File: config.mk
export PLATFORM = asap7
export DESIGN_NAME = hazard_tracker
export DESIGN_NICKNAME = d
export VERILOG_FILES = /design/src/rtl/hazard_tracker_pkg.sv /design/src/rtl/hazard_stage_reg.sv /design/src/rtl/hazard_tracker.sv
export SDC_FILE = /design/constraint.sdc
export NUM_CORES = 1
export LEC_CHECK = 0
export ABC_AREA = 1
export ABC_CLOCK_PERIOD_IN_PS = 550
export BUFFER_PORTS_ARGS = -buffer_cell BUFx2_ASAP7_75t_R
export CORE_ASPECT_RATIO = 0.6
export CORE_MARGIN = 0.5
export CORE_UTILIZATION = 45
export CORNER = BC
export CTS_BUF_LIST = BUFx8_ASAP7_75t_R
export DETAILED_ROUTE_END_ITERATION = 8
export HOLD_SLACK_MARGIN = 6.0
export PLACE_DENSITY = 0.75
export RECOVER_POWER = 100
export SYNTH_ARGS = -nofsm -noshare
export SYNTH_HDL_FRONTEND = slang
export SYNTH_HIERARCHICAL = 1
export SYNTH_MINIMUM_KEEP_SIZE = 0
export SYNTH_SLANG_ARGS = --single-unit
File: constraint.sdc
# times in ps, capacitances in fF
create_clock -name clk -period 550 [get_ports clk]
set_input_delay 110 -clock clk [delete_from_list [all_inputs] [get_ports clk]]
set_output_delay 110 -clock clk [all_outputs]
set_load 1 [all_outputs]
File: src/rtl/hazard_tracker_pkg.sv
`default_nettype none
// ============================================================================
// Module      : hazard_tracker_pkg
// Description : Shared definitions for the hazard tracker: default register
//               identifier width, the zero-register constant and the
//               pipeline stage record (destination register + load flag).
// Revision    : 1.0 - initial release
// ============================================================================
package hazard_tracker_pkg;

  localparam int REG_ID_W = 7;

  // Register 0 is hard-wired; writes to it are never tracked.
  localparam logic [REG_ID_W-1:0] REG_ZERO = '0;

  typedef struct packed {
    logic [REG_ID_W-1:0] rd;
    logic                is_load;
  } stage_t;

endpackage
`default_nettype wire

File: src/rtl/hazard_stage_reg.sv
`default_nettype none
// ============================================================================
// Module      : hazard_stage_reg
// Description : One pipeline stage register with hold, clear and load.
//               Priority: reset > hold > clear (bubble) > load.
// Ports       : clk   - clock
//               rst_n - synchronous active-low reset
//               hold  - keep current contents (pipeline frozen)
//               clear - insert a bubble (all zeros)
//               load  - capture d
//               d/q   - stage contents in / out
// Revision    : 1.0 - initial release
// ============================================================================
module hazard_stage_reg
  import hazard_tracker_pkg::*;
#(
  parameter int W = 8
) (
  input  logic         clk,
  input  logic         rst_n,
  input  logic         hold,
  input  logic         clear,
  input  logic         load,
  input  logic [W-1:0] d,
  output logic [W-1:0] q
);

  logic [W-1:0] r_q;

  always_ff @(posedge clk) begin
    if (!rst_n) begin
      r_q <= '0;
    end else if (hold) begin
      r_q <= r_q;
    end else if (clear) begin
      r_q <= '0;
    end else if (load) begin
      r_q <= d;
    end
  end

  assign q = r_q;

endmodule
`default_nettype wire

File: src/rtl/hazard_tracker.sv
`default_nettype none
// ============================================================================
// Module      : hazard_tracker
// Description : Tracks destination registers through EX/MEM/WB, detects the
//               load-use hazard in decode and counts load-use stall cycles.
//               Per-cycle priority: mem_wait > flush > load_use > advance.
// Ports       : clk, rst_n           - clock, synchronous active-low reset
//               rs1_d, rs2_d, rd_d   - decode-stage register identifiers
//               valid_d, we_d, load_d- decode-stage instruction qualifiers
//               flush                - kill the instruction leaving decode
//               mem_wait             - freeze the whole pipeline
//               rd_EX, rd_MEM, rd_WB - tracked destinations (0 = no write)
//               stall_d              - hold fetch/decode (combinational)
//               stall_cnt            - saturating load-use stall counter
// Revision    : 1.0 - initial release
// ============================================================================
module hazard_tracker #(
  parameter int REG_ID_W = 7,
  parameter int CNT_W    = 16
) (
  input  logic                clk,
  input  logic                rst_n,
  input  logic [REG_ID_W-1:0] rs1_d,
  input  logic [REG_ID_W-1:0] rs2_d,
  input  logic [REG_ID_W-1:0] rd_d,
  input  logic                valid_d,
  input  logic                we_d,
  input  logic                load_d,
  input  logic                flush,
  input  logic                mem_wait,
  output logic [REG_ID_W-1:0] rd_EX,
  output logic [REG_ID_W-1:0] rd_MEM,
  output logic [REG_ID_W-1:0] rd_WB,
  output logic                stall_d,
  output logic [CNT_W-1:0]    stall_cnt
);

  import hazard_tracker_pkg::*;

  localparam logic [REG_ID_W-1:0] c_rd_zero = '0;
  localparam logic [CNT_W-1:0]    c_cnt_one = {{(CNT_W-1){1'b0}}, 1'b1};

  // EX record packed as {rd, is_load}
  logic [REG_ID_W:0]   w_ex_d;
  logic [REG_ID_W:0]   w_ex_q;
  logic [REG_ID_W-1:0] w_rd_ex;
  logic                w_ld_ex;
  logic [REG_ID_W-1:0] w_rd_mem;
  logic [REG_ID_W-1:0] w_rd_wb;
  logic                w_load_use;
  logic                w_ex_bubble;
  logic                w_cnt_inc;
  logic [CNT_W-1:0]    r_stall_cnt;

  assign w_rd_ex = w_ex_q[REG_ID_W:1];
  assign w_ld_ex = w_ex_q[0];

  // Load flag is only set for a real, writing load to a non-zero register,
  // so a load to x0 can never raise a hazard later.
  assign w_ex_d[REG_ID_W:1] = (valid_d & we_d) ? rd_d : c_rd_zero;
  assign w_ex_d[0]          = valid_d & load_d & we_d & (rd_d != c_rd_zero);

  assign w_load_use = w_ld_ex & (w_rd_ex != c_rd_zero) & valid_d &
                      ((rs1_d == w_rd_ex) | (rs2_d == w_rd_ex));

  // Flush kills the dependent instruction, so it also suppresses the stall.
  assign w_ex_bubble = flush | w_load_use;
  assign stall_d     = mem_wait | (w_load_use & ~flush);
  assign w_cnt_inc   = w_load_use & ~flush & ~mem_wait & ~(&r_stall_cnt);

  hazard_stage_reg #(.W(REG_ID_W + 1)) u_stage_ex (
    .clk   (clk),
    .rst_n (rst_n),
    .hold  (mem_wait),
    .clear (w_ex_bubble),
    .load  (1'b1),
    .d     (w_ex_d),
    .q     (w_ex_q)
  );

  hazard_stage_reg #(.W(REG_ID_W)) u_stage_mem (
    .clk   (clk),
    .rst_n (rst_n),
    .hold  (mem_wait),
    .clear (1'b0),
    .load  (1'b1),
    .d     (w_rd_ex),
    .q     (w_rd_mem)
  );

  hazard_stage_reg #(.W(REG_ID_W)) u_stage_wb (
    .clk   (clk),
    .rst_n (rst_n),
    .hold  (mem_wait),
    .clear (1'b0),
    .load  (1'b1),
    .d     (w_rd_mem),
    .q     (w_rd_wb)
  );

  always_ff @(posedge clk) begin
    if (!rst_n) begin
      r_stall_cnt <= '0;
    end else if (w_cnt_inc) begin
      r_stall_cnt <= r_stall_cnt + c_cnt_one;
    end
  end

  assign rd_EX     = w_rd_ex;
  assign rd_MEM    = w_rd_mem;
  assign rd_WB     = w_rd_wb;
  assign stall_cnt = r_stall_cnt;

endmodule
`default_nettype wire
Yosys cells after proc, flatten, opt, wreduce, memory -nomap -nowiden --
Cells that the tools add are included.
Word-level totals: output and inout bits 38, register bits 38, logic and storage cells 28
Cells by class: add/sub/neg operators 1, bitwise operators 16, mux-type cells 2, reductions and logical operators 3, eq/ne operators 2
Operator list (number):
- adder 16 x 1 -> 16 bit, second input constant | 1
- AND reduction 16 bit | 1
- == test 7 bit | 2
- nonzero test 7 bit | 2
- AND 1 bit | 10
- two-way mux 8 bit | 1
- two-way mux 7 bit | 1
- inverter 1 bit | 3
- OR 1 bit | 3

Logic depth before layout (Yosys ltp) --
Gate-level depths: netlist of the first run.
depth after elaboration 7, depth in mapped cells 12

Cells and area by module --
The synthesis of the first run kept the hierarchy.
Modules (own cells, without submodules):
- hazard_tracker | cells each 196, times used 1, area each 24.188 um2
- hazard_stage_reg at u_stage_mem ... | cells each 54, times used 2, area each 6.196 um2
- hazard_stage_reg at u_stage_ex | cells each 55, times used 1, area each 6.240 um2

Least setup slack after synthesis of the first run --
No wires, ideal clock.
path type input to output, start point input port valid_d, end point output port stall_d, data required time 440.0 ps, path slack 197.1 ps, arrival 242.9 ps, buffers on the path 2, cell stages on the path 9, path through BUFx2 -> AND2x2 -> INVx1 -> AOI21x1 -> INVx1 -> AOI21x1 -> NAND2x1 -> BUFx3 -> NAND2x1
Between the ends: word-level cells in the longest chain between the ends 4
RTL lines:
- start, declared | line hazard_tracker.sv:26 | input logic valid_d,
- AND 1 bit (2 in series) | line hazard_tracker.sv:63 | assign w_load_use = w_ld_ex & (w_rd_ex != c_rd_zero) & valid_d &
- AND 1 bit | line hazard_tracker.sv:68 | assign stall_d = mem_wait | (w_load_use & ~flush);
- OR 1 bit | line hazard_tracker.sv:68
- end, declared | line hazard_tracker.sv:34 | output logic stall_d,
Every way passes these cells.

Worst setup path after layout of the first run --
start point input port rs1_d[4], end point output port stall_d
Between the ends: word-level cells in the longest chain between the ends 5
RTL lines:
- start, declared | line hazard_tracker.sv:23 | input logic [REG_ID_W-1:0] rs1_d,
- == test 7 bit | line hazard_tracker.sv:64 | ((rs1_d == w_rd_ex) | (rs2_d == w_rd_ex));
- OR 1 bit | line hazard_tracker.sv:64
- AND 1 bit | line hazard_tracker.sv:63
- AND 1 bit | line hazard_tracker.sv:68
- OR 1 bit | line hazard_tracker.sv:68
Every way passes these cells.

==> flow_metrics.tcl, run 1 <==
set metrics [dict create \
    status "complete, no violations" \
    yosys_warnings 35 \
    dp_hpwl_um 535 \
    cts_setup_buffers 0 \
    cts_tree "built" \
    synth_top_area_frac 0.259 \
    cts_resized 0 \
    seq_area_um2 11.1 \
    postCtsHoldBufs 0 \
    finalCriticalPeriod_ps 378 \
    nFillCells 525 \
    htreeDepth 2 \
    start_util 0.469 \
    holdWs_ps 39.7 \
    synth_cells 359 \
    coreArea_um2 91.3 \
    powerDensity_nw_per_um2 5370 \
    grt_start_max_net_pins 23 \
    die_x_um 13.6 \
    clock_skew_ps 1.75 \
    tns_ps 0 \
    leakage_nw 31.2 \
    dp_cells 469 \
    vias 2827 \
    wl_per_cell_um 1.41 \
    slew_headroom 0.383 \
    hold_class "reg2reg" \
    grt_pass1_vias 2753 \
    die_h_um 8.56 \
    worst_setup_path_end_kind "output port" \
    layoutNonFillerInstCount 477 \
    m3WireLength_um 291 \
    io_buffers 65 \
    wl_m2_um 297 \
    syn_to_final_growth_pct 13.5 \
    synth.avg_cell_area_um2 0.119 \
    totalWireLength_um 673 \
    fin_total_pwr_uw 261 \
    post-route-util 0.532 \
    setup_slack_ps 172 \
    drive_above_1_share 0.350 \
    grt_usage 0.0773 \
    cp_data_required_time_ps 440 \
    most-common-layout-cells "69 x INVx1, 66 x BUFx2, 55 x NOR2x1" \
    drt_first_pass_iters 2 \
    clockBufferDepth 2 \
    max_freq_ghz 2.65 \
    cts_sinks 38 \
    final_antenna_net_count 0 \
    place_area_um2 47.9 \
    setup-violations-final 0 \
    critPathMaxFanout 16 \
    cts_buffers 5 \
    grt-ovfl-total 0 \
    critPathKind "in2out" \
    yosysUniqueCellTypes 28 \
    synth_top_area_cell "DFFHQNx1" \
    hold_viol 0 \
    drc 0 \
    route.m4.wl_um 49 \
    gp_congestion 0.526 \
    rsz0062_at_grt "no" \
    final_common_cell "INVx1" \
    via_per_inst 5.93 \
    drv_slew 0 \
    synth_area_um2 42.8 \
    grt_pass1_wl_um 1160 \
    clock_latency_ps 37 \
    arrival_ps 268 \
    start_kind "primary input" \
    cts.clk_slew.worst_paths_ps 12 \
    die_area_um2 116 \
    max-cap-violations 0 \
    synth_seq_cells 38 \
    vdd_drop_max_uv 1440 \
    ios 66 \
    worstMarginPinSlew_ps 198 \
    multi_input_area_um2 26.7 \
    synth-seq-area-share 0.259 \
    diodes 0 \
    preCtsSetupSlack_ps 184 \
    cts-root-buf "BUFx8" \
    min_period_over_period 0.687 \
    synth_area_leaders "DFFHQNx1 26%, OAI21x1 11%, NOR2x1 11%, XOR2x2 7.1%, INVx1 6.8%" \
    rows 27 \
    final_cell_area_um2 48.6 \
    nets 450 \
    drt-initial-drc-count 58 \
]
[per-layer routing]
layer,GRT usage,vias to the layer above,share of wire
M6,0,0,0
M3,0.134,117,0.43
M7,0,-,0
M1,-,1199,-
M4,0.0293,56,0.073
M5,0.0310,0,0.052
M2,0.185,1455,0.44
[path summary, 6_finish.rpt]
kind            startpoint       endpoint  slack [ps]  depth (start not counted)
max               rs1_d[4]        stall_d         172                         11
max reg2reg   stall_cnt[0]  stall_cnt[15]         177                          8
min          stall_cnt[15]  stall_cnt[15]          40                          1
min reg2reg  stall_cnt[15]  stall_cnt[15]          40                          1
[layout make-up]
class / instances / area share
sequential: 38 / 0.228
tie: 6 / 0.00540
multi-input combinational: 237 / 0.550
clock buffer: 6 / 0.0216
clock inverter: 2 / 0.00210
inverter: 68 / 0.0612
timing repair buffer: 66 / 0.0990
tap: 54 / 0.0324
[sequential cells by signal, summed over array words and instances (netlist names)]
name	count
stall_cnt	16
u_stage_ex/q	8
u_stage_mem/q	7
u_stage_wb/q	7
[worst max-delay path, stage by stage]
cell	delay, ps
BUFx2	11
XOR2x2	25
INVx1	7
NAND2x1	9
NOR2x1	9
NAND2x1	11
AOI21x1	8
NAND2x1	8
BUFx2	37
NAND2x1	9
BUFx2	16
[synthesized netlist by cell type (all sizes together)]
library cell and n:
XNOR2 13, AO21 1, NAND2 37, OR4 3, XOR2 19, OA21 3, BUF 14, INV 68
TIELO 1, NOR3 2, AOI21 21, AND3 10, AND2 23, AND4 1, DFFHQN 38, TIEHI 1
NOR2 61, NAND3 3, OAI21 40
[power breakdown]
part / switching (mW) / total [mW] / leakage (nW) / internal [mW]
clock: 0.0379 / 0.0882 / 0.962 / 0.0503
sequential: 0.00193 / 0.111 / 6.21 / 0.109
combinational: 0.0327 / 0.0616 / 24.0 / 0.0290
total: 0.0725 / 0.261 / 31.2 / 0.188
[cells by family after synthesis]
| group | Yosys count | synth area share |
|---|---|---|
| flops | 38 | 0.259 |
| buf+inv | 82 | 0.107 |
| compound gates | 65 | 0.175 |
| simple gates | 140 | 0.337 |
| xor+xnor | 32 | 0.120 |
| other cells | 2 | 0.00204 |
Note: power is estimated with default switching activity, not from simulation.
==> run 2: changes to the inputs <==
--- a/config.mk
+++ b/config.mk
@@ -6,7 +6,7 @@
 export NUM_CORES = 1
 export LEC_CHECK = 0
 export ABC_AREA = 1
-export ABC_CLOCK_PERIOD_IN_PS = 550
+export ABC_CLOCK_PERIOD_IN_PS = 350
 export BUFFER_PORTS_ARGS = -buffer_cell BUFx2_ASAP7_75t_R
 export CORE_ASPECT_RATIO = 0.6
 export CORE_MARGIN = 0.5
==> constraint.sdc (replaced) <==
# times in ps, capacitances in fF
create_clock -name clk -period 350 [get_ports clk]
set_input_delay 70 -clock clk [delete_from_list [all_inputs] [get_ports clk]]
set_output_delay 70 -clock clk [all_outputs]
set_load 1 [all_outputs]
==> run 2 against run 1 <==
Compared with the run above:
- sequential power increased by 57%
- clock power up 55%
- critical path depth is 2 lower
- power grew 57%
- sequential cell count unchanged
==> flow_metrics.tcl, run 2 (same netlist as run 1, synthesis figures left out) <==
set metrics [dict create \
    cts_tree "built" \
    wl_per_cell_um 1.45 \
    crit_path_top_delay_cell "DFFHQNx1" \
    hold-path-endpoint "stall_cnt[15]" \
    r2r_setup_slack_ps 74 \
    vias 2806 \
    die_h_um 8.56 \
    clock_skew_ps 1.88 \
    crit_top_cell "NAND2x1" \
    start_util 0.469 \
    crit_buf_inv 2 \
    post-route-util 0.536 \
    clockBufferDepth 2 \
    coreArea_um2 91.3 \
    crit_chain "INVx1 > XNOR2x2 > NAND2x1 > NOR2x1 > NAND2x1 > AOI21x1 > NAND2x1 > NAND2x1 > BUFx2" \
    clock_latency_ps 36 \
    drt-initial-drc-count 48 \
    cts_setup_buffers 0 \
    via_per_inst 5.87 \
    dp_hpwl_um 553 \
    critPathMaxStageDelay_ps 34 \
    grt-ovfl-total 0 \
    powerDensity_nw_per_um2 8370 \
    leakage_nw 31.5 \
    reg2reg_to "stall_cnt[5]" \
    slew_headroom 0.404 \
    grt_pass1_vias 2725 \
    rows 27 \
    worstMarginPinSlew_ps 191 \
    arrival_ps 213 \
    min_period_over_period 0.809 \
    drc 0 \
    final_cell_area_um2 49.0 \
    grt_usage 0.0782 \
    cts_buffers 5 \
    critPathTopFamily "simple AND/OR/NAND/NOR gates" \
    cts_sinks 38 \
    timing.rr.start "u_stage_ex/q[2]" \
    io_buffers 65 \
    totalWireLength_um 691 \
    nets 452 \
    final_antenna_net_count 0 \
    setup-violations-final 0 \
    drv_slew 0 \
    finalCriticalPeriod_ps 283 \
    drive_above_1_share 0.363 \
    reg2reg_depth 9 \
    vdd_drop_max_uv 2870 \
    critPathMaxFanout 8 \
    gp_congestion 0.520 \
    seq_area_um2 11.1 \
    die_area_um2 116 \
    worst_setup_path_end_kind "output port" \
    hold_class "reg2reg" \
    drt_first_pass_iters 4 \
    cts.clk_slew.worst_paths_ps 12 \
    max-cap-violations 0 \
    rsz0062_at_grt "no" \
    multi_input_area_um2 27.0 \
    syn_to_final_growth_pct 14.4 \
    hold_viol 0 \
    diodes 0 \
    largest_reg_flops 16 \
    most-common-layout-cells "68 x INVx1, 65 x BUFx2, 52 x NOR2x1" \
    grt_pass1_wl_um 1170 \
    cts_resized 0 \
    tns_ps 0 \
    die_x_um 13.6 \
    grt_start_max_net_pins 23 \
    hold_start "stall_cnt[15]" \
    cts-root-buf "BUFx8" \
    hold_path_depth 1 \
    nFillCells 522 \
    cp_data_required_time_ps 280 \
    postCtsHoldBufs 0 \
    final_common_cell "INVx1" \
    htreeDepth 2 \
    ios 66 \
    place_area_um2 48.0 \
    status "complete, no violations" \
    max_freq_ghz 3.53 \
    critPathKind "reg2out" \
    start_kind "flop" \
]
-- run 2: routing by layer --
metal	part of all wire	vias up	global-route usage	wire, um
M1	-	1203	-	-
M3	0.45	128	0.146	310
M7	0	-	0	0
M2	0.43	1424	0.181	298
M5	0.045	0	0.0249	31
M4	0.072	51	0.0303	50
M6	0	0	0	0
-- run 2: worst max-delay path by stage --
stage               startpoint       to  slack, ps  cells past startpoint
6_report       u_stage_ex/q[2]  stall_d         67                      9
2_1_floorplan          valid_d  stall_d         77                      9
3_5_place_dp          rs1_d[4]  stall_d         92                     10
5_1_grt        u_stage_ex/q[2]  stall_d         58                      9
3_3_place_gp          rs1_d[4]  stall_d         91                     10
4_1_cts        u_stage_ex/q[2]  stall_d         65                      9
-- run 2: through the flow --
stage	total power, mW	setup slack (ps)	hold slack, ps	instances
5_1_grt	0.421	58.1	40.6	478
4_1_cts	0.412	65.2	40.0	478
3_5_place_dp	0.278	92.1	39.0	471
3_3_place_gp	0.277	91.3	38.9	471
6_report	0.410	67.0	39.8	478
2_1_floorplan	0.260	77.1	37.3	363
-- run 2: power by group --
group | leakage (nW) | switching, mW | internal [mW] | total, mW
Sequential | 6.21 | 0.00304 | 0.171 | 0.174
Combinational | 24.3 | 0.0520 | 0.0462 | 0.0983
Clock | 0.962 | 0.0584 | 0.0790 | 0.137
Total | 31.5 | 0.113 | 0.296 | 0.410
-- run 2: layout make-up --
cell class	count	area share
inverter	68	0.0607
clock inverter	1	0.00149
clock buffer	6	0.0214
sequential	38	0.226
tie	6	0.00536
multi-input combinational	237	0.550
tap	54	0.0322
timing repair buffer	68	0.102
==> run 3: changes to the inputs <==
--- a/config.mk
+++ b/config.mk
@@ -6,7 +6,7 @@
 export NUM_CORES = 1
 export LEC_CHECK = 0
 export ABC_AREA = 1
-export ABC_CLOCK_PERIOD_IN_PS = 350
+export ABC_CLOCK_PERIOD_IN_PS = 280
 export BUFFER_PORTS_ARGS = -buffer_cell BUFx2_ASAP7_75t_R
 export CORE_ASPECT_RATIO = 0.6
 export CORE_MARGIN = 0.5
==> constraint.sdc (replaced) <==
# times in ps, capacitances in fF
create_clock -name clk -period 280 [get_ports clk]
set_input_delay 56 -clock clk [delete_from_list [all_inputs] [get_ports clk]]
set_output_delay 56 -clock clk [all_outputs]
set_load 1 [all_outputs]
==> run 3 against run 2 <==
Compared with the run above:
- via count up 1.2%
- die area unchanged
- global-route usage up 0.17 points
- critical path depth up 1
- count of clock-buffer cells in the layout unchanged
==> flow_metrics.tcl, run 3 (same netlist as run 1, synthesis figures left out) <==
set metrics [dict create \
    drc 0 \
    hold_viol 0 \
    largest_reg_flops 16 \
    clock_skew_ps 1.73 \
    finalCriticalPeriod_ps 267 \
    route.m4.wl_um 53 \
    diodes 0 \
    status "complete, no violations" \
    rsz0062_at_grt "no" \
    max-cap-violations 0 \
    cp_num_cells 10 \
    drv_slew 0 \
    final_common_cell "INVx1" \
    die_h_um 8.56 \
    cts-root-buf "BUFx8" \
    final_antenna_net_count 0 \
    min_period_over_period 0.954 \
    die_x_um 13.6 \
    powerDensity_nw_per_um2 10400 \
    place_area_um2 48.0 \
    cp-startpoint "u_stage_ex/q[5]" \
    htreeDepth 2 \
    grt-ovfl-total 0 \
    cts.clk_slew.worst_paths_ps 12 \
    syn_to_final_growth_pct 14.7 \
    clock_latency_ps 37 \
    reg2reg_to "stall_cnt[4]" \
    layoutNonFillerInstCount 479 \
    vias 2839 \
    crit_chain "INVx1 > XOR2x2 > INVx1 > NAND2x1 > NOR2x1 > NAND2x1 > AOI21x1 > NAND2x1 > NAND2x1 > BUFx2" \
    r2r_setup_slack_ps 43 \
    cts_tree "built" \
    grt_usage 0.0799 \
    gp_congestion 0.524 \
    setup-violations-final 0 \
    timing.rr.start "u_stage_ex/q[4]" \
    totalWireLength_um 722 \
    critPathMaxFanout 7 \
    io_buffers 65 \
    start_util 0.469 \
    worstMarginPinSlew_ps 150 \
    wl_m2_um 311 \
    cp_data_required_time_ps 224 \
    cts_sinks 38 \
    nets 452 \
    wl_per_cell_um 1.51 \
    postCtsHoldBufs 0 \
    slew_headroom 0.531 \
    arrival_ps 211 \
    cp-endpoint "stall_d" \
    cts_resized 0 \
    crit_path_top_delay_cell "DFFHQNx1" \
    drt-initial-drc-count 42 \
    die_area_um2 116 \
    grt_start_max_net_pins 22 \
    m3WireLength_um 325 \
    tns_ps 0 \
    rows 27 \
    vdd_drop_max_uv 3370 \
    drive_above_1_share 0.365 \
    critPathKind "reg2out" \
    most-common-layout-cells "69 x INVx1, 65 x BUFx2, 52 x NOR2x1" \
    worst_setup_path_end_kind "output port" \
    ios 66 \
    leakage_nw 31.5 \
    clockBufferDepth 2 \
    coreArea_um2 91.3 \
    drt_first_pass_iters 3 \
    fin_total_pwr_uw 513 \
    cts_setup_buffers 0 \
    hold_class "reg2reg" \
    grt_pass1_vias 2795 \
    crit_top_cell "NAND2x1" \
    reg2reg_depth 9 \
    critPathMaxStageDelay_ps 34 \
    critPathTopFamily "simple AND/OR/NAND/NOR gates" \
    max_freq_ghz 3.74 \
    crit_buf_inv 3 \
    dp_cells 471 \
    start_kind "flop" \
    cts_buffers 5 \
    via_per_inst 5.93 \
    holdWs_ps 39.6 \
    post-route-util 0.538 \
    grt_pass1_wl_um 1190 \
    preCtsSetupSlack_ps 41.1 \
    dp_hpwl_um 567 \
    final_cell_area_um2 49.1 \
    setup_slack_ps 12.9 \
]
-- run 3: changes by cell type in the layout (fill, tap and decap cells not counted) --
cell	previous run	this run
INVx2	0	1
NOR3x1	2	1
INVx1	68	69
INVx3	1	0
NOR3x2	0	1
-- run 3: layout make-up --
cell class | instances | area, um^2
Inverter | 68 | 2.97
Tap cell | 54 | 1.57
Clock buffer | 6 | 1.05
Fill cell | 461 | 42.2
Tie cell | 6 | 0.262
Multi-Input combinational cell | 237 | 27.1
Timing Repair Buffer | 68 | 5.00
Clock inverter | 2 | 0.102
Sequential cell | 38 | 11.1
-- run 3: per-layer routing --
metal,track usage,part of all wire,vias up
M1,-,-,1202
M2,0.189,0.43,1462
M3,0.145,0.45,127
M4,0.0283,0.073,48
M5,0.0281,0.044,0
M6,0,0,0
M7,0,0,-
-- run 3: report_power, final --
| part | switching, mW | total [mW] | internal [mW] |
|---|---|---|---|
| Sequential | 0.00387 | 0.218 | 0.214 |
| Combinational | 0.0657 | 0.123 | 0.0572 |
| Clock | 0.0739 | 0.173 | 0.0988 |
-- run 3: how the worst min path moves through the flow --
stage,from,endpoint,slack (ps),depth (start not counted)
2_1_floorplan,stall_cnt[15],stall_cnt[15],37,1
3_3_place_gp,stall_cnt[15],stall_cnt[15],39,1
3_5_place_dp,stall_cnt[15],stall_cnt[15],39,1
4_1_cts,stall_cnt[15],stall_cnt[15],40,1
5_1_grt,stall_cnt[15],stall_cnt[15],40,1
6_report,stall_cnt[15],stall_cnt[15],40,1
